**config.mk**
```make
export PLATFORM = ihp-sg13g2
export DESIGN_NAME = saturation_reg
export DESIGN_NICKNAME = d
export VERILOG_FILES = /design/src/rtl/saturation_reg.sv
export SDC_FILE = /design/constraint.sdc
export NUM_CORES = 1
export LEC_CHECK = 0
export BUFFER_PORTS_ARGS = -buffer_cell sg13g2_buf_2
export CORE_ASPECT_RATIO = 1.2
export CORE_MARGIN = 30
export CORE_UTILIZATION = 35
export CTS_CLUSTER_SIZE = 7
export DETAILED_ROUTE_END_ITERATION = 12
export GPL_TIMING_DRIVEN = 0
export RECOVER_POWER = 25
export SYNTH_ARGS = -nofsm -noshare
export SYNTH_HDL_FRONTEND = slang
export SYNTH_SLANG_ARGS = --single-unit
```
**constraint.sdc**
```tcl
create_clock -name i_clk -period 1.1 [get_ports i_clk]
set_input_delay 0.055 -clock i_clk [delete_from_list [all_inputs] [get_ports i_clk]]
set_output_delay 0.055 -clock i_clk [all_outputs]
set_load 0.01 [all_outputs]
```
**src/rtl/saturation_reg.sv**
```systemverilog
// Registered signed clamp from N to K bits, with per-sample overflow flags
// and a saturating count of clamped samples.
module saturation_reg #(
  parameter int N     = 5,
  parameter int K     = 3,
  parameter int CNT_W = 16
) (
  input  logic             i_clk,
  input  logic             i_rstn,
  input  logic             i_valid,
  input  logic [N-1:0]     i_data,
  input  logic             i_clr,
  output logic             o_valid,
  output logic [K-1:0]     o_data,
  output logic             o_sat_pos,
  output logic             o_sat_neg,
  output logic [CNT_W-1:0] o_sat_cnt
);

  // Bounds expressed at input width for the compare, and at output width for the result.
  localparam logic signed [N-1:0] MAX_N = {{(N-K+1){1'b0}}, {(K-1){1'b1}}};
  localparam logic signed [N-1:0] MIN_N = {{(N-K+1){1'b1}}, {(K-1){1'b0}}};
  localparam logic signed [K-1:0] MAX_K = {1'b0, {(K-1){1'b1}}};
  localparam logic signed [K-1:0] MIN_K = {1'b1, {(K-1){1'b0}}};

  // Result packing: {sat_pos, sat_neg, data[K-1:0]}
  function automatic logic [K+1:0] sat_clamp(input logic signed [N-1:0] x);
    logic [K+1:0] r;
    if (x > MAX_N)      r = {1'b1, 1'b0, MAX_K};
    else if (x < MIN_N) r = {1'b0, 1'b1, MIN_K};
    else                r = {1'b0, 1'b0, x[K-1:0]};
    return r;
  endfunction

  function automatic logic [CNT_W-1:0] sat_inc(input logic [CNT_W-1:0] c);
    return (c == {CNT_W{1'b1}}) ? c : c + CNT_W'(1);
  endfunction

  logic signed [N-1:0] data_p0;
  logic [K+1:0]        clamp_p0;
  logic                pos_p0;
  logic                neg_p0;

  logic                vld_p1;
  logic signed [K-1:0] data_p1;
  logic                pos_p1;
  logic                neg_p1;
  logic [CNT_W-1:0]    cnt_p1;

  always_comb begin
    data_p0  = i_data;
    clamp_p0 = sat_clamp(data_p0);
    pos_p0   = clamp_p0[K+1];
    neg_p0   = clamp_p0[K];
  end

  // ---- p0 -> p1: register clamp result, flags and event counter ----
  always_ff @(posedge i_clk or negedge i_rstn) begin
    if (!i_rstn) begin
      vld_p1  <= 1'b0;
      data_p1 <= '0;
      pos_p1  <= 1'b0;
      neg_p1  <= 1'b0;
      cnt_p1  <= '0;
    end else begin
      vld_p1 <= i_valid;
      pos_p1 <= i_valid & pos_p0;
      neg_p1 <= i_valid & neg_p0;
      if (i_valid)
        data_p1 <= clamp_p0[K-1:0];
      if (i_clr)
        cnt_p1 <= '0;
      else if (i_valid && (pos_p0 || neg_p0))
        cnt_p1 <= sat_inc(cnt_p1);
    end
  end

  assign o_valid   = vld_p1;
  assign o_data    = data_p1;
  assign o_sat_pos = pos_p1;
  assign o_sat_neg = neg_p1;
  assign o_sat_cnt = cnt_p1;

endmodule

```
**ihp-sg13g2_excerpts/config.mk**
```make
# Some lines of ihp-sg13g2/config.mk
# A value set with ?= is a default, which the design's own settings replace.
export DONT_USE_CELLS += \
sg13g2_lgcp_1 \
sg13g2_sighold \
sg13g2_slgcp_1 \
sg13g2_dfrbp_2
export CORE_MARGIN ?= 17.5
export PLACE_DENSITY ?= 0.65
export MIN_ROUTING_LAYER    ?= Metal2
export MAX_ROUTING_LAYER    ?= Metal5
```
**ihp-sg13g2_excerpts/tech.lef**
```lef
# Some lines of ihp-sg13g2/lef/sg13g2_tech.lef
LAYER Metal2
  TYPE ROUTING ;
  DIRECTION VERTICAL ;
  PITCH 0.48 ;
  WIDTH 0.20 ;
END Metal2
LAYER Metal3
  TYPE ROUTING ;
  DIRECTION HORIZONTAL ;
  PITCH 0.42 ;
  WIDTH 0.20 ;
END Metal3
LAYER Metal4
  TYPE ROUTING ;
  DIRECTION VERTICAL ;
  PITCH 0.48 ;
  WIDTH 0.20 ;
END Metal4
LAYER Metal5
  TYPE ROUTING ;
  DIRECTION HORIZONTAL ;
  PITCH 0.42 ;
  WIDTH 0.20 ;
END Metal5
# Some lines of ihp-sg13g2/lef/sg13g2_stdcell.lef
SITE CoreSite
  CLASS CORE ;
  SIZE 0.48 BY 3.78 ;
END CoreSite
```
**ihp-sg13g2_excerpts/setRC.tcl**
```tcl
# Some lines of ihp-sg13g2/setRC.tcl
# Resistance in kohm and capacitance in pF, per um of wire. Final timing uses extracted values instead.
set_layer_rc -layer Metal2 -resistance 2.53519E-03 -capacitance 1.69121E-04
set_layer_rc -layer Metal3 -resistance 1.54329E-03 -capacitance 1.82832E-04
set_layer_rc -layer Metal4 -resistance 6.31424E-04 -capacitance 1.66454E-04
set_layer_rc -layer Metal5 -resistance 6.84051E-04 -capacitance 8.57431E-05
set_wire_rc -signal -resistance 2.07259E-03 -capacitance 1.73072E-04
set_wire_rc -clock -resistance 2.48603E-03 -capacitance 1.44812E-04
```
**ihp-sg13g2_excerpts/cells.lib**
```liberty
/* An excerpt, not the whole library; the values are those that the flow read. Cells: for some kinds
   of gate, the type with the most instances after synthesis of the first run. Some cells of the
   worst setup path after synthesis of the first run are included. Some of that path's arcs have
   their delay table, in full. Of an arc's conditions, only those that set its delay on the path are
   kept. The other tables are samples, cut to their first index points. Everything else is left out.
   */
/* ihp-sg13g2/lib/sg13g2_stdcell_typ_1p20V_25C.lib */
library (sg13g2_stdcell_typ_1p20V_25C) {
  delay_model : table_lookup;
  capacitive_load_unit (1,pf);
  leakage_power_unit : "1pW";
  time_unit : "1ns";
  voltage_unit : "1V";
  nom_temperature : 25;
  nom_voltage : 1.2;
  operating_conditions (sg13g2_stdcell_typ_1p20V_25C) {
    process : 1;
    temperature : 25;
    voltage : 1.2;
  }
  power_lut_template (POWER_7x7ds1) {
    variable_1 : input_transition_time;
    variable_2 : total_output_net_capacitance;
  }
  lu_table_template (TIMING_DELAY_7x7ds1) {
    variable_1 : input_net_transition;
    variable_2 : total_output_net_capacitance;
  }
  power_lut_template (passive_POWER_7x1ds1) {
    variable_1 : input_transition_time;
  }
  cell (sg13g2_a21oi_1) {
    area : 9.072;
    cell_leakage_power : 114.477;
    pin (Y) {
      direction : "output";
      function : "!((A1*A2)+B1)";
      max_capacitance : 0.3;
    }
    pin (A1) {
      direction : "input";
      capacitance : 0.00301392;
      rise_capacitance : 0.00298592;
      fall_capacitance : 0.00304192;
    }
    pin (A2) {
      direction : "input";
      capacitance : 0.00304949;
      rise_capacitance : 0.00309582;
      fall_capacitance : 0.00300316;
    }
    pin (B1) {
      direction : "input";
      capacitance : 0.00287829;
      rise_capacitance : 0.0029488;
      fall_capacitance : 0.00280779;
    }
  }
  cell (sg13g2_dfrbpq_1) {
    area : 48.9888;
    cell_leakage_power : 510.516;
    pin (Q) {
      direction : "output";
      function : "IQ";
      max_capacitance : 0.3;
      timing () {
        related_pin : "CLK";
        timing_sense : non_unate;
        timing_type : rising_edge;
        cell_rise (TIMING_DELAY_7x7ds1) {
          index_1 ("0.0186, 0.0966, 0.174, 0.3294, 0.6408, 1.263, 2.5074");
          index_2 ("0.001, 0.0234, 0.039, 0.0648, 0.108, 0.18, 0.3");
          values ( \
            "0.156312, 0.221556, 0.264872, 0.336742, 0.456284, 0.655461, 0.98727", \
            "0.193883, 0.259702, 0.303134, 0.374646, 0.494267, 0.693571, 1.02603", \
            "0.219552, 0.28525, 0.328671, 0.400172, 0.519756, 0.718981, 1.05283", \
            "0.258003, 0.323679, 0.367198, 0.438686, 0.558207, 0.75734, 1.0894", \
            "0.313349, 0.378983, 0.422406, 0.494019, 0.613563, 0.812697, 1.14462", \
            "0.389671, 0.455303, 0.498808, 0.570266, 0.689911, 0.889149, 1.22102", \
            "0.492522, 0.55849, 0.601935, 0.673454, 0.793027, 0.992345, 1.32417" \
          );
        }
      }
    }
    pin (CLK) {
      direction : "input";
      capacitance : 0.00276968;
      rise_capacitance : 0.00296935;
      fall_capacitance : 0.00253673;
      internal_power () {
        rise_power (passive_POWER_7x1ds1) {
          index_1 ("0.0186, 0.0966");
          values ( \
            "0.0110468, 0.0106605" \
          );
        }
      }
    }
    pin (D) {
      direction : "input";
      capacitance : 0.00141962;
      rise_capacitance : 0.00140953;
      fall_capacitance : 0.00142972;
    }
    pin (RESET_B) {
      direction : "input";
      capacitance : 0.00508666;
      rise_capacitance : 0.00509659;
      fall_capacitance : 0.00507838;
    }
    ff (IQ,IQN) {
      clear : "RESET_B'";
      clocked_on : "CLK";
      next_state : "D";
    }
  }
  cell (sg13g2_inv_1) {
    area : 5.4432;
    cell_leakage_power : 63.0032;
    pin (Y) {
      direction : "output";
      function : "!(A)";
      max_capacitance : 0.3;
    }
    pin (A) {
      direction : "input";
      capacitance : 0.00286745;
      rise_capacitance : 0.0029192;
      fall_capacitance : 0.00281571;
    }
  }
  cell (sg13g2_mux2_1) {
    area : 18.144;
    pin (X) {
      direction : "output";
      function : "(!S*A0)+(S*A1)";
      max_capacitance : 0.3;
      timing () {
        related_pin : "S";
        timing_sense : negative_unate;
        timing_type : combinational;
        when : "(A0 * !A1)";
        cell_fall (TIMING_DELAY_7x7ds1) {
          index_1 ("0.0186, 0.0966, 0.174, 0.3294, 0.6408, 1.263, 2.5074");
          index_2 ("0.001, 0.0234, 0.039, 0.0648, 0.108, 0.18, 0.3");
          values ( \
            "0.138607, 0.204684, 0.240811, 0.299048, 0.395457, 0.555442, 0.821987", \
            "0.171992, 0.237997, 0.274246, 0.332492, 0.428918, 0.58914, 0.855724", \
            "0.193266, 0.259153, 0.295551, 0.353757, 0.450214, 0.610351, 0.876965", \
            "0.223782, 0.289763, 0.326061, 0.384371, 0.480781, 0.640974, 0.90745", \
            "0.268417, 0.334422, 0.370815, 0.429111, 0.525507, 0.685743, 0.952196", \
            "0.330238, 0.396961, 0.433315, 0.491585, 0.588106, 0.748273, 1.01484", \
            "0.412935, 0.481315, 0.517845, 0.576458, 0.672935, 0.833431, 1.0999" \
          );
        }
      }
    }
    pin (A0) {
      direction : "input";
      capacitance : 0.00278055;
      rise_capacitance : 0.00282301;
      fall_capacitance : 0.00273808;
    }
    pin (A1) {
      direction : "input";
      capacitance : 0.00288461;
      rise_capacitance : 0.0029269;
      fall_capacitance : 0.00284232;
    }
    pin (S) {
      direction : "input";
      capacitance : 0.00505031;
      rise_capacitance : 0.00509659;
      fall_capacitance : 0.00500403;
    }
  }
  cell (sg13g2_nand3_1) {
    area : 9.072;
    cell_leakage_power : 87.1848;
    pin (Y) {
      direction : "output";
      function : "!(A*B*C)";
      max_capacitance : 0.3;
    }
    pin (A) {
      direction : "input";
      capacitance : 0.00287977;
      rise_capacitance : 0.00291574;
      fall_capacitance : 0.0028438;
    }
    pin (B) {
      direction : "input";
      capacitance : 0.00300949;
      rise_capacitance : 0.00311491;
      fall_capacitance : 0.00290407;
    }
    pin (C) {
      direction : "input";
      capacitance : 0.00297917;
      rise_capacitance : 0.00310025;
      fall_capacitance : 0.00285809;
    }
  }
  cell (sg13g2_nor2_1) {
    area : 7.2576;
    cell_leakage_power : 82.9235;
    pin (Y) {
      direction : "output";
      function : "!(A+B)";
      max_capacitance : 0.3;
      internal_power () {
        related_pin : "B";
        rise_power (POWER_7x7ds1) {
          index_1 ("0.0186, 0.0966, 0.174");
          index_2 ("0.001, 0.0234");
          values ( \
            "0.00214703, 0.00254861", \
            "0.00206685, 0.00230515", \
            "0.00221496, 0.00228389" \
          );
        }
      }
    }
    pin (A) {
      direction : "input";
      capacitance : 0.00304068;
      rise_capacitance : 0.00301218;
      fall_capacitance : 0.00306918;
    }
    pin (B) {
      direction : "input";
      capacitance : 0.00291906;
      rise_capacitance : 0.00299277;
      fall_capacitance : 0.00284534;
    }
  }
}
```
* Use of the excerpt's cells after synthesis of the first run
Cells by type:
- dfrbpq_1 | number 22, total area 1077.8 µm²
- nor2_1 | number 13, total area 94.3 µm²
- inv_1 | number 12, total area 65.3 µm²
- a21oi_1 | number 10, total area 90.7 µm²
- nand3_1 | number 7, total area 63.5 µm²
- mux2_1 | number 3, total area 54.4 µm²
- types not in the excerpt (17) | number 55, total area 564.2 µm²
- total | number 122, total area 2010.3 µm²

* Cell delays on the worst setup path before layout of the first run
No wires, ideal clock.
Launch: path kind register -> register, clock arrival at the launching flip-flop 0.0000 ns
Arcs:
- dfrbpq_1 | pins CLK->Q, transitions rise->rise, slew at the input 0.0000 ns, fanout 6, load capacitance 0.0251 pF, cell delay 0.2172 ns, output arrival 0.2172 ns
- and3_1 | pins B->X, transitions rise->rise, slew at the input 0.1100 ns, fanout 3, load capacitance 0.0086 pF, cell delay 0.1597 ns, output arrival 0.3769 ns
- nand4_1 | pins D->Y, transitions rise->fall, slew at the input 0.0544 ns, fanout 6, load capacitance 0.0197 pF, cell delay 0.2450 ns, output arrival 0.6218 ns
- or2_2 | pins B->X, transitions fall->fall, slew at the input 0.2500 ns, fanout 4, load capacitance 0.0147 pF, cell delay 0.2221 ns, output arrival 0.8440 ns
- nor3_2 | pins C->Y, transitions fall->rise, slew at the input 0.0569 ns, fanout 2, load capacitance 0.0081 pF, cell delay 0.0903 ns, output arrival 0.9343 ns
- mux2_1 | pins S->X, transitions rise->fall, slew at the input 0.0920 ns, fanout 1, load capacitance 0.0014 pF, cell delay 0.1713 ns, output arrival 1.1056 ns
At the end point: data arrival time 1.1056 ns, required time 0.9782 ns, path slack -0.1274 ns

==> results of run 1 <==
what timing repair did:
item	CTS	global route
resized for setup	4	3
setup buffers	10	2
setup endpoints to repair	14	13
cloned	0	0
endpoints found under the hold margin	1	0
hold buffers	1	0
pin swaps	5	9
cells in the mapped netlist:
cell	count	area (um^2)
and2_1	3	27.22
nor3_2	1	16.33
nand3_1	7	63.50
nor2_1	13	94.35
or3_1	1	12.70
buf_1	2	14.52
nor3_1	12	108.9
nand2_1	7	50.80
inv_1	12	65.32
a22oi_1	2	21.70
and4_1	2	29.03
a21o_1	2	25.40
nor4_1	2	21.77
nor4_2	1	21.77
xnor2_1	1	14.52
nand4_1	2	21.77
dfrbpq_1	22	1078
nor2b_1	3	27.22
or2_2	1	10.89
a21oi_1	10	90.72
o21ai_1	7	63.50
and3_1	6	76.20
mux2_1	3	54.43
worst max-delay path: stages, from the launching register on:
cell      delay (ns)
dfrbpq_2        0.19
and3_2          0.15
nand4_1         0.09
buf_4           0.11
or2_2           0.15
nor3_2          0.10
mux2_1          0.18
power breakdown:
group | internal (uW) | switching (uW)
Sequential | 1100 | 6.98
Clock | 183 | 179
Combinational | 39.1 | 58.2
worst min path at each step:
stage,slack [ns],cells past startpoint,endpoint
3_5_place_dp,0.16,1,o_valid
3_3_place_gp,0.15,1,o_valid
4_1_cts,0.02,2,o_sat_neg
5_1_grt,0.01,2,o_sat_neg
6_report,0.02,2,o_sat_neg
2_1_floorplan,0.09,0,o_valid
sequential cells by signal (all words and copies together) (netlist names):
| name | flops |
|---|---|
| o_sat_pos | 1 |
| o_sat_cnt | 16 |
| o_valid | 1 |
| o_sat_neg | 1 |
| o_data | 3 |
layer usage:
layer | up-vias | part of all wire [%]
Metal2 | 463 | 51
Metal3 | 22 | 46
Metal5 | - | 0
Metal4 | 0 | 2.9
Metal1 | 556 | -
cell families (layout without fill, tap and decap cells):
kind of cell,Yosys count,after routing,synth area share [%]
simple gates,61,61,28.97
flops,22,22,53.61
xor+xnor,1,1,0.7220
buf+inv,14,69,3.971
compound gates,21,21,10.01
mux,3,3,2.708
final cells by class:
cell class | count | area [um^2]
inverters | 12 | 65.32
clock buffers | 6 | 79.83
flip-flops and latches | 22 | 1087
plain buffers | 2 | 14.52
repair buffers | 47 | 408.2
clock inverters | 2 | 10.89
fillers | 345 | 2903
multi-input cells | 86 | 880.0
placed cells by master (no fill, tap or decap):
cell type      count
and4_1             2
or2_2              1
buf_4              6
nand3_1            7
nor4_2             2
buf_2             28
nor3_2             2
mux2_1             3
nand2_2            1
a21oi_2            1
o21ai_1            7
a22oi_1            2
nor4_1             1
nor2b_1            3
nor3_1            11
dfrbpq_1          17
dfrbpq_2           5
a21oi_1            9
and2_1             3
xnor2_1            1
nand4_1            2
dlygate4sd3_1      1
buf_1             20
nor2_1            13
and3_1             5
a21o_1             2
or3_1              1
inv_1             14
nand2_1            6
and3_2             1
per-stage QoR:
step | power (uW) | instance area (um^2)
finish | 1571 | 2546
global route | 1623 | 2546
CTS | 1588 | 2522
detailed placement | 1220 | 2317
global placement | 1213 | 2288
floorplan | 1162 | 2016
==> flow_metrics.env, run 1 <==
export IMPL_top_usage_layer="Metal2"
export IMPL_hpwl_um=3483
export IMPL_die_h_um=143.0
export IMPL_grtUsagemetal3_pct=5.718
export IMPL_detail_route_wirelength_metal2_um=2330
export IMPL_clock_latency_ns=0.19
export IMPL_netlist_area_um2=2010
export IMPL_initial_core_util_pct=36.90
export IMPL_place_ws_ns=-0.2448
export IMPL_setup_ws_ns=0.02154
export IMPL_r2r_cells=6
export IMPL_grt_usage_pct=3.424
export IMPL_leakage_uw=0.1897
export IMPL_startpoint="o_sat_cnt[2]"
export IMPL_vdd_drop_max_uv=10560
export IMPL_ant_nets=0
export IMPL_worst_setup_hold_path_clk_slew_ns=0.05
export IMPL_avgViaCountPerCell=5.881
export IMPL_relSlewSlack_pct=88.86
export IMPL_setup_viol=0
export IMPL_vias=1041
export IMPL_drc=0
export IMPL_use_metal4_pct=0
export IMPL_grt_max_degree=9
export IMPL_status="finished, final reports clean"
export IMPL_cts_tree="built"
export IMPL_antenna_found_initial=0
export IMPL_rsz0062_at_grt="true"
export IMPL_worst_slew_pin_transition_ns=0.2793
export IMPL_ctsLongestPathBuffers=2
export IMPL_io_buffers=30
export IMPL_synth_cells=122
export IMPL_worstHoldPathType="in -> reg"
export IMPL_finalClockSkew_ns=0.005425
export IMPL_use_metal2_pct=8.246
export IMPL_io_pins=31
export IMPL_path_max_fanout=5
export IMPL_ff2ff_setup_slack_ns=0.02
export IMPL_drv_fanout=0
export IMPL_rows=21
export IMPL_critPathCapture="o_sat_cnt[7]"
export IMPL_dieWidth_um=129.2
export IMPL_hold_start="i_data[2]"
export IMPL_drive_gt1_share_pct=26.55
export IMPL_arrival_ns=1.16
export IMPL_yosysUniqueCellTypes=23
export IMPL_cts_max_level=2
export IMPL_power_density_nw_per_um2=617.3
export IMPL_cts_made_buffers=5
export IMPL_synth_nets=131
export IMPL_fin_hold_ws_ns=0.02487
export IMPL_finalCritPeriodShare_pct=98.04
export IMPL_wl_metal3_um=2090
export IMPL_drv_cap=0
export IMPL_tap_cells=0
export IMPL_wire_per_inst_um=25.71
export IMPL_wl_metal4_um=130
export IMPL_drtPass1Iterations=4
export IMPL_ys_seq_area_share_pct=53.61
export IMPL_routabilityCongestion=0.5087
export IMPL_cp_required_ns=1.18
export IMPL_drt_iter0_markers=33
export IMPL_grt_ovfl_total=0
export IMPL_grt_first_pass_wirelength_um=6645
export IMPL_cts_root_buffer="buf_4"
export IMPL_drv_slew=0
export IMPL_crit_path_end_kind="flop"
export IMPL_hold_viol=0
export IMPL_numClockSinks=22
export IMPL_fin_cells=177
export IMPL_ys_ff_latch=22
export IMPL_avgSynthCellArea_um2=16.48
export IMPL_rr_endpoint="o_sat_cnt[7]"
export IMPL_grt_pass1_vias=1041
export IMPL_max_clock_freq_mhz=927.3
export IMPL_nets=185
export IMPL_fin_setup_tns_ns=0
export IMPL_path_class="reg -> reg"
export IMPL_fin_crit_ns=1.078
export IMPL_r2r_start="o_sat_cnt[2]"
export IMPL_finish_utilization_pct=46.72
export IMPL_area_growth_pct=26.62
export IMPL_antenna_cells=0
export IMPL_synth_yosys_warnings=1
export IMPL_dp_cells=156
export IMPL_core_area_um2=5449
export IMPL_cp_start_kind="flop"
export IMPL_die_area_um2=18480
export IMPL_routed_wl_um=4551
(Power assumes the default switching activity.)
==> run 2: changes to the inputs <==
--- a/config.mk
+++ b/config.mk
@@ -5,13 +5,14 @@
 export SDC_FILE = /design/constraint.sdc
 export NUM_CORES = 1
 export LEC_CHECK = 0
-export BUFFER_PORTS_ARGS = -buffer_cell sg13g2_buf_2
+export BUFFER_PORTS_ARGS = -buffer_cell sg13g2_buf_1
 export CORE_ASPECT_RATIO = 1.2
 export CORE_MARGIN = 30
-export CORE_UTILIZATION = 35
+export CORE_UTILIZATION = 41
 export CTS_CLUSTER_SIZE = 7
 export DETAILED_ROUTE_END_ITERATION = 12
 export GPL_TIMING_DRIVEN = 0
+export PLACE_DENSITY = 0.67
 export RECOVER_POWER = 25
 export SYNTH_ARGS = -nofsm -noshare
 export SYNTH_HDL_FRONTEND = slang
==> run 2 against run 1 <==
  * The flow now finishes with violations (setup timing)
  * Wire length up 1.5%
  * Sequential cell count unchanged
  * Clock skew fell by 0.0032 ns
  * Cell count up 3.4%
  * Critical endpoint is now o_sat_cnt[14]
  * Largest cell class unchanged
==> flow_metrics.env, run 2 (synthesis results as in run 1) <==
export IMPL_max_clock_freq_mhz=873.4
export IMPL_drc=0
export IMPL_final_common_cell="buf_1"
export IMPL_setup_ws_ns=-0.04489
export IMPL_status="complete, but fails checks"
export IMPL_tap_cells=0
export IMPL_arrival_ns=1.22
export IMPL_drive_gt1_share_pct=12.57
export IMPL_io_buffers=30
export IMPL_path_max_fanout=4
export IMPL_grt_max_degree=9
export IMPL_antenna_found_initial=0
export IMPL_cts_tree="built"
export IMPL_switching_share_pct=15.71
export IMPL_grt_ovfl_total=0
export IMPL_ctsLongestPathBuffers=2
export IMPL_path_class="reg -> reg"
export IMPL_place_ws_ns=-0.2481
export IMPL_p_int_uw=1322
export IMPL_seq_area_um2=1087
export IMPL_core_area_um2=4790
export IMPL_fin_cells=183
export IMPL_avgViaCountPerCell=5.929
export IMPL_fin_hold_ws_ns=0.06875
export IMPL_cts_root_buffer="buf_4"
export IMPL_dp_cells=157
export IMPL_routabilityCongestion=0.5008
export IMPL_power_density_nw_per_um2=614.1
export IMPL_use_metal2_pct=10.28
export IMPL_grt_first_pass_wirelength_um=7048
export IMPL_area_growth_pct=27.08
export IMPL_vias=1085
export IMPL_die_h_um=136.7
export IMPL_use_metal4_pct=0
export IMPL_rsz0062_at_grt="true"
export IMPL_grtUsagemetal3_pct=5.938
export IMPL_numClockSinks=22
export IMPL_vdd_drop_max_uv=9398
export IMPL_ff2ff_setup_slack_ns=-0.04
export IMPL_rr_endpoint="o_sat_cnt[14]"
export IMPL_largest_reg_flops=16
export IMPL_worst_setup_hold_path_clk_slew_ns=0.04
export IMPL_n_fill_cell=282
export IMPL_fin_crit_ns=1.145
export IMPL_grt_usage_pct=3.899
export IMPL_cts_made_buffers=5
export IMPL_r2r_cells=7
export IMPL_finalClockSkew_ns=0.002226
export IMPL_top_usage_layer="Metal2"
export IMPL_clock_latency_ns=0.19
export IMPL_hold_viol=0
export IMPL_wire_per_inst_um=25.23
export IMPL_worstHoldPathType="in -> reg"
export IMPL_cp_required_ns=1.17
export IMPL_leakage_uw=0.1482
export IMPL_fin_total_pwr_uw=1569
export IMPL_power_switching_uw=246.4
export IMPL_routed_wl_um=4618
export IMPL_combPwrFrac_pct=6.0
export IMPL_cp_start_kind="flop"
export IMPL_hpwl_um=3590
export IMPL_cts_max_level=2
export IMPL_worst_slew_pin_transition_ns=0.3116
export IMPL_r2r_start="o_sat_cnt[2]"
export IMPL_ant_nets=0
export IMPL_final_cell_mix="51 x buf_1, 17 x dfrbpq_1, 14 x inv_1, 12 x nor2_1"
export IMPL_crit_path_end_kind="flop"
export IMPL_antenna_cells=0
export IMPL_initial_core_util_pct=41.97
export IMPL_multiInputGateArea_um2=896.3
export IMPL_die_area_um2=16940
export IMPL_startpoint="o_sat_cnt[2]"
export IMPL_critPathCapture="o_sat_cnt[14]"
export IMPL_drt_iter0_markers=57
export IMPL_rows=20
export IMPL_nets=191
export IMPL_p_seq_share_pct=70.8
export IMPL_io_pins=31
export IMPL_relSlewSlack_pct=87.57
export IMPL_grt_pass1_vias=1047
export IMPL_power_frac_clock_pct=23.1
export IMPL_drtPass1Iterations=4
export IMPL_dieWidth_um=123.9
export IMPL_drv_fanout=0
export IMPL_drv_cap=0
export IMPL_drv_slew=0
export IMPL_violations="setup timing"
export IMPL_setup_viol=7
export IMPL_finalCritPeriodShare_pct=104.1
run 2: per-stage QoR:
| step | TNS (ns) | utilization [%] | cell area [um^2] |
|---|---|---|---|
| floorplan | -0.2669 | - | 2016 |
| global placement | -1.862 | 46.63 | 2234 |
| detailed placement | -2.135 | 47.39 | 2270 |
| CTS | -0.01763 | 51.67 | 2475 |
| global route | -0.9243 | 53.33 | 2555 |
| finish | -0.1540 | 53.33 | 2555 |
run 2: area by class of cell:
class | count | share of cell area, %
Clock buffer | 6 | 3.125
Clock inverter | 2 | 0.4261
Multi-Input combinational cell | 86 | 35.09
Sequential cell | 22 | 42.54
Buffer | 2 | 0.5682
Inverter | 12 | 2.557
Timing Repair Buffer | 53 | 15.70
run 2: what timing repair did:
action / 4_1_cts / 5_1_grt
hold endpoints to repair: 1 / 0
setup buffers: 10 / 7
pin swaps: 6 / 14
gates resized for setup: 3 / 7
gates cloned: 0 / 0
endpoints found under the setup margin: 14 / 16
hold buffers: 1 / 0
run 2: how the worst min path moves through the flow:
stage,from,end,slack [ns],depth (start not counted)
2_1_floorplan,i_valid,o_valid,0.09,0
3_3_place_gp,i_valid,o_valid,0.15,1
3_5_place_dp,i_valid,o_valid,0.16,1
4_1_cts,i_data[2],o_sat_neg,0.06,2
5_1_grt,i_data[2],o_sat_neg,0.07,2
6_report,i_data[2],o_sat_neg,0.07,2
run 2: power by group through the flow:
stage / clock, uW / combinational (uW) / sequential (uW)
global placement: 0 / 77.9 / 1130
detailed placement: 0 / 87.3 / 1130
floorplan: 0 / 30.4 / 1130
global route: 406 / 106 / 1110
finish: 363 / 94.8 / 1110
CTS: 376 / 94.4 / 1110
run 2: critical path, stage by stage (launching register included):
cell      delay [ns]
dfrbpq_2        0.19
and3_1          0.13
nand4_1         0.13
buf_2           0.13
buf_2           0.08
nor4_2          0.16
and3_1          0.17
nor3_1          0.03
run 2: metal layers:
| metal | up-vias | routed length, um |
|---|---|---|
| Metal5 | - | 0 |
| Metal1 | 567 | - |
| Metal3 | 34 | 1968 |
| Metal4 | 0 | 192 |
| Metal2 | 484 | 2457 |
==> run 3: changes to the inputs <==
==> constraint.sdc (replaced) <==
create_clock -name i_clk -period 1.1 [get_ports i_clk]
set_input_delay 0.055 -clock i_clk [delete_from_list [all_inputs] [get_ports i_clk]]
set_output_delay 0.055 -clock i_clk [all_outputs]
set_load 0.05 [all_outputs]
==> run 3 against run 2 <==
  * The run still ends with setup timing unresolved
  * Sequential power hardly changed
  * Non-clock buffer count up 2
  * Combinational power up 34%
  * Total power up 2.5%
  * Sequential share of layout area fell by 0.18 points
  * Core utilization rose by 0.23 points
  * Hold slack better by 0.0021 ns
  * Maximum frequency increased by 3.3%
  * Setup slack improved by 0.036 ns
  * Sequential cell count unchanged
  * Cell area is 0.43% higher
  * Largest power group unchanged
==> flow_metrics.env, run 3 (synthesis results as in run 1) <==
export IMPL_worst_setup_hold_path_clk_slew_ns=0.05
export IMPL_largest_reg_flops=16
export IMPL_wl_metal3_um=2081
export IMPL_finalClockSkew_ns=0.003302
export IMPL_cts_max_level=2
export IMPL_rsz0062_at_grt="true"
export IMPL_cts_root_buffer="buf_4"
export IMPL_antenna_cells=0
export IMPL_fin_hold_ws_ns=0.07080
export IMPL_grt_first_pass_wirelength_um=6631
export IMPL_ant_nets=0
export IMPL_vdd_drop_max_uv=4250
export IMPL_hold_viol=0
export IMPL_cts_made_buffers=5
export IMPL_drive_gt1_share_pct=11.35
export IMPL_antenna_found_initial=0
export IMPL_critical_path_max_stage_delay_ns=0.21
export IMPL_ctsLongestPathBuffers=2
export IMPL_die_area_um2=16940
export IMPL_drt_iter0_markers=45
export IMPL_slowest_stage="dfrbpq_1"
export IMPL_dp_cells=157
export IMPL_leakage_uw=0.1480
export IMPL_area_growth_pct=27.62
export IMPL_drc=0
export IMPL_fin_crit_ns=1.109
export IMPL_grt_pass1_vias=963
export IMPL_n_fill_cell=279
export IMPL_worstHoldPathType="in -> reg"
export IMPL_core_area_um2=4790
export IMPL_cp_required_ns=1.17
export IMPL_final_cell_mix="54 x buf_1, 17 x dfrbpq_1, 14 x inv_1, 12 x nor2_1, 11 x nor3_1"
export IMPL_fin_cells=185
export IMPL_timing_critical_path_buf_inv=1
export IMPL_routed_wl_um=4649
export IMPL_crit_chain="and4_1 -> nand2_2 -> nor4_2 -> buf_2 -> a21o_1 -> a21oi_1"
export IMPL_dieWidth_um=123.9
export IMPL_rows=20
export IMPL_worst_slew_pin_transition_ns=0.2863
export IMPL_wire_per_inst_um=25.13
export IMPL_io_buffers=30
export IMPL_die_h_um=136.7
export IMPL_relSlewSlack_pct=88.58
export IMPL_multiInputGateArea_um2=889.1
export IMPL_io_pins=31
export IMPL_clock_latency_ns=0.19
export IMPL_initial_core_util_pct=41.97
export IMPL_crit_path_end_kind="flop"
export IMPL_finalCritPeriodShare_pct=100.8
export IMPL_grt_max_degree=9
export IMPL_numClockSinks=22
export IMPL_path_max_fanout=5
export IMPL_seq_area_um2=1087
export IMPL_detail_route_wirelength_metal2_um=2474
export IMPL_cp_start_kind="flop"
export IMPL_setup_ws_ns=-0.008776
export IMPL_final_common_cell="buf_1"
export IMPL_grt_usage_pct=3.683
export IMPL_drtPass1Iterations=4
export IMPL_wl_metal4_um=93
export IMPL_nets=193
export IMPL_status="complete, but fails checks"
export IMPL_setup_viol=4
export IMPL_tap_cells=0
export IMPL_power_density_nw_per_um2=626.8
export IMPL_path_class="reg -> reg"
export IMPL_vias=1089
export IMPL_max_clock_freq_mhz=901.9
export IMPL_violations="setup timing"
export IMPL_crit_family="simple AND/OR/NAND/NOR gates"
export IMPL_drv_cap=0
export IMPL_drv_fanout=0
export IMPL_cts_tree="built"
export IMPL_avgViaCountPerCell=5.886
export IMPL_grt_ovfl_total=0
export IMPL_hpwl_um=3514
export IMPL_routabilityCongestion=0.5035
export IMPL_arrival_ns=1.18
export IMPL_drv_slew=0
## run 3: changes by cell type in the layout (fill, tap and decap cells not counted), sizes merged
cell  before  now
buf       60   62
## run 3: where the power goes
| part | internal [uW] | switching, uW | total, uW |
|---|---|---|---|
| clock | 183 | 187 | 370 |
| combinational | 33.5 | 93.1 | 127 |
| sequential | 1100 | 6.64 | 1110 |
| total | 1320 | 287 | 1610 |
## run 3: stage by stage
stage	power [uW]	utilization [%]	setup TNS, ns	instance area, um^2	setup slack [ns]
6_report	1608	53.56	-0.02292	2566	-0.008776
3_3_place_gp	1239	46.63	-2.212	2234	-0.2329
5_1_grt	1656	53.56	-0.5262	2566	-0.07003
4_1_cts	1615	51.02	-0.1537	2444	-0.04677
2_1_floorplan	1196	-	-1.544	2016	-0.1834
3_5_place_dp	1247	47.39	-2.643	2270	-0.2716
## run 3: cell type report
class | count | area share (%)
buffer | 2 | 0.5658
clock buffer | 6 | 3.112
clock inverter | 2 | 0.4243
inverter | 12 | 2.546
multi-input combinational | 86 | 34.65
sequential | 22 | 42.36
timing repair buffer | 55 | 16.34
## run 3: worst paths after layout
kind | to | slack [ns] | depth (start not counted) | startpoint
min reg2reg | o_data[2] | 0.30 | 2 | o_data[2]
max in group asynchronous | o_sat_cnt[6] | 0.60 | 3 | i_rstn
min in group asynchronous | o_sat_cnt[7] | 0.21 | 2 | i_rstn
max | o_sat_cnt[12] | -0.009 | 6 | o_sat_cnt[9]
max reg2reg | o_sat_cnt[12] | -0.009 | 6 | o_sat_cnt[9]
min | o_sat_neg | 0.07 | 2 | i_data[2]
## run 3: repair_timing
item | CTS | global route
resized for setup | 0 | 7
endpoints found under the hold margin | 1 | 0
hold buffers | 1 | 0
setup buffers | 8 | 11
pin swaps | 6 | 8
endpoints found under the setup margin | 14 | 13
## run 3: layer usage
metal | up-vias | share of wire [%] | track usage [%]
Metal4 | 0 | 2.0 | 0
Metal2 | 501 | 53 | 9.197
Metal1 | 572 | - | -
Metal5 | - | 0 | 0
Metal3 | 16 | 45 | 5.980
## run 3: worst register-to-register path: stages (launching register included)
cell and delay [ns]:
dfrbpq_1 0.21, and4_1 0.20, nand2_2 0.09, nor4_2 0.17, buf_2 0.14, a21o_1 0.11
a21oi_1 0.06
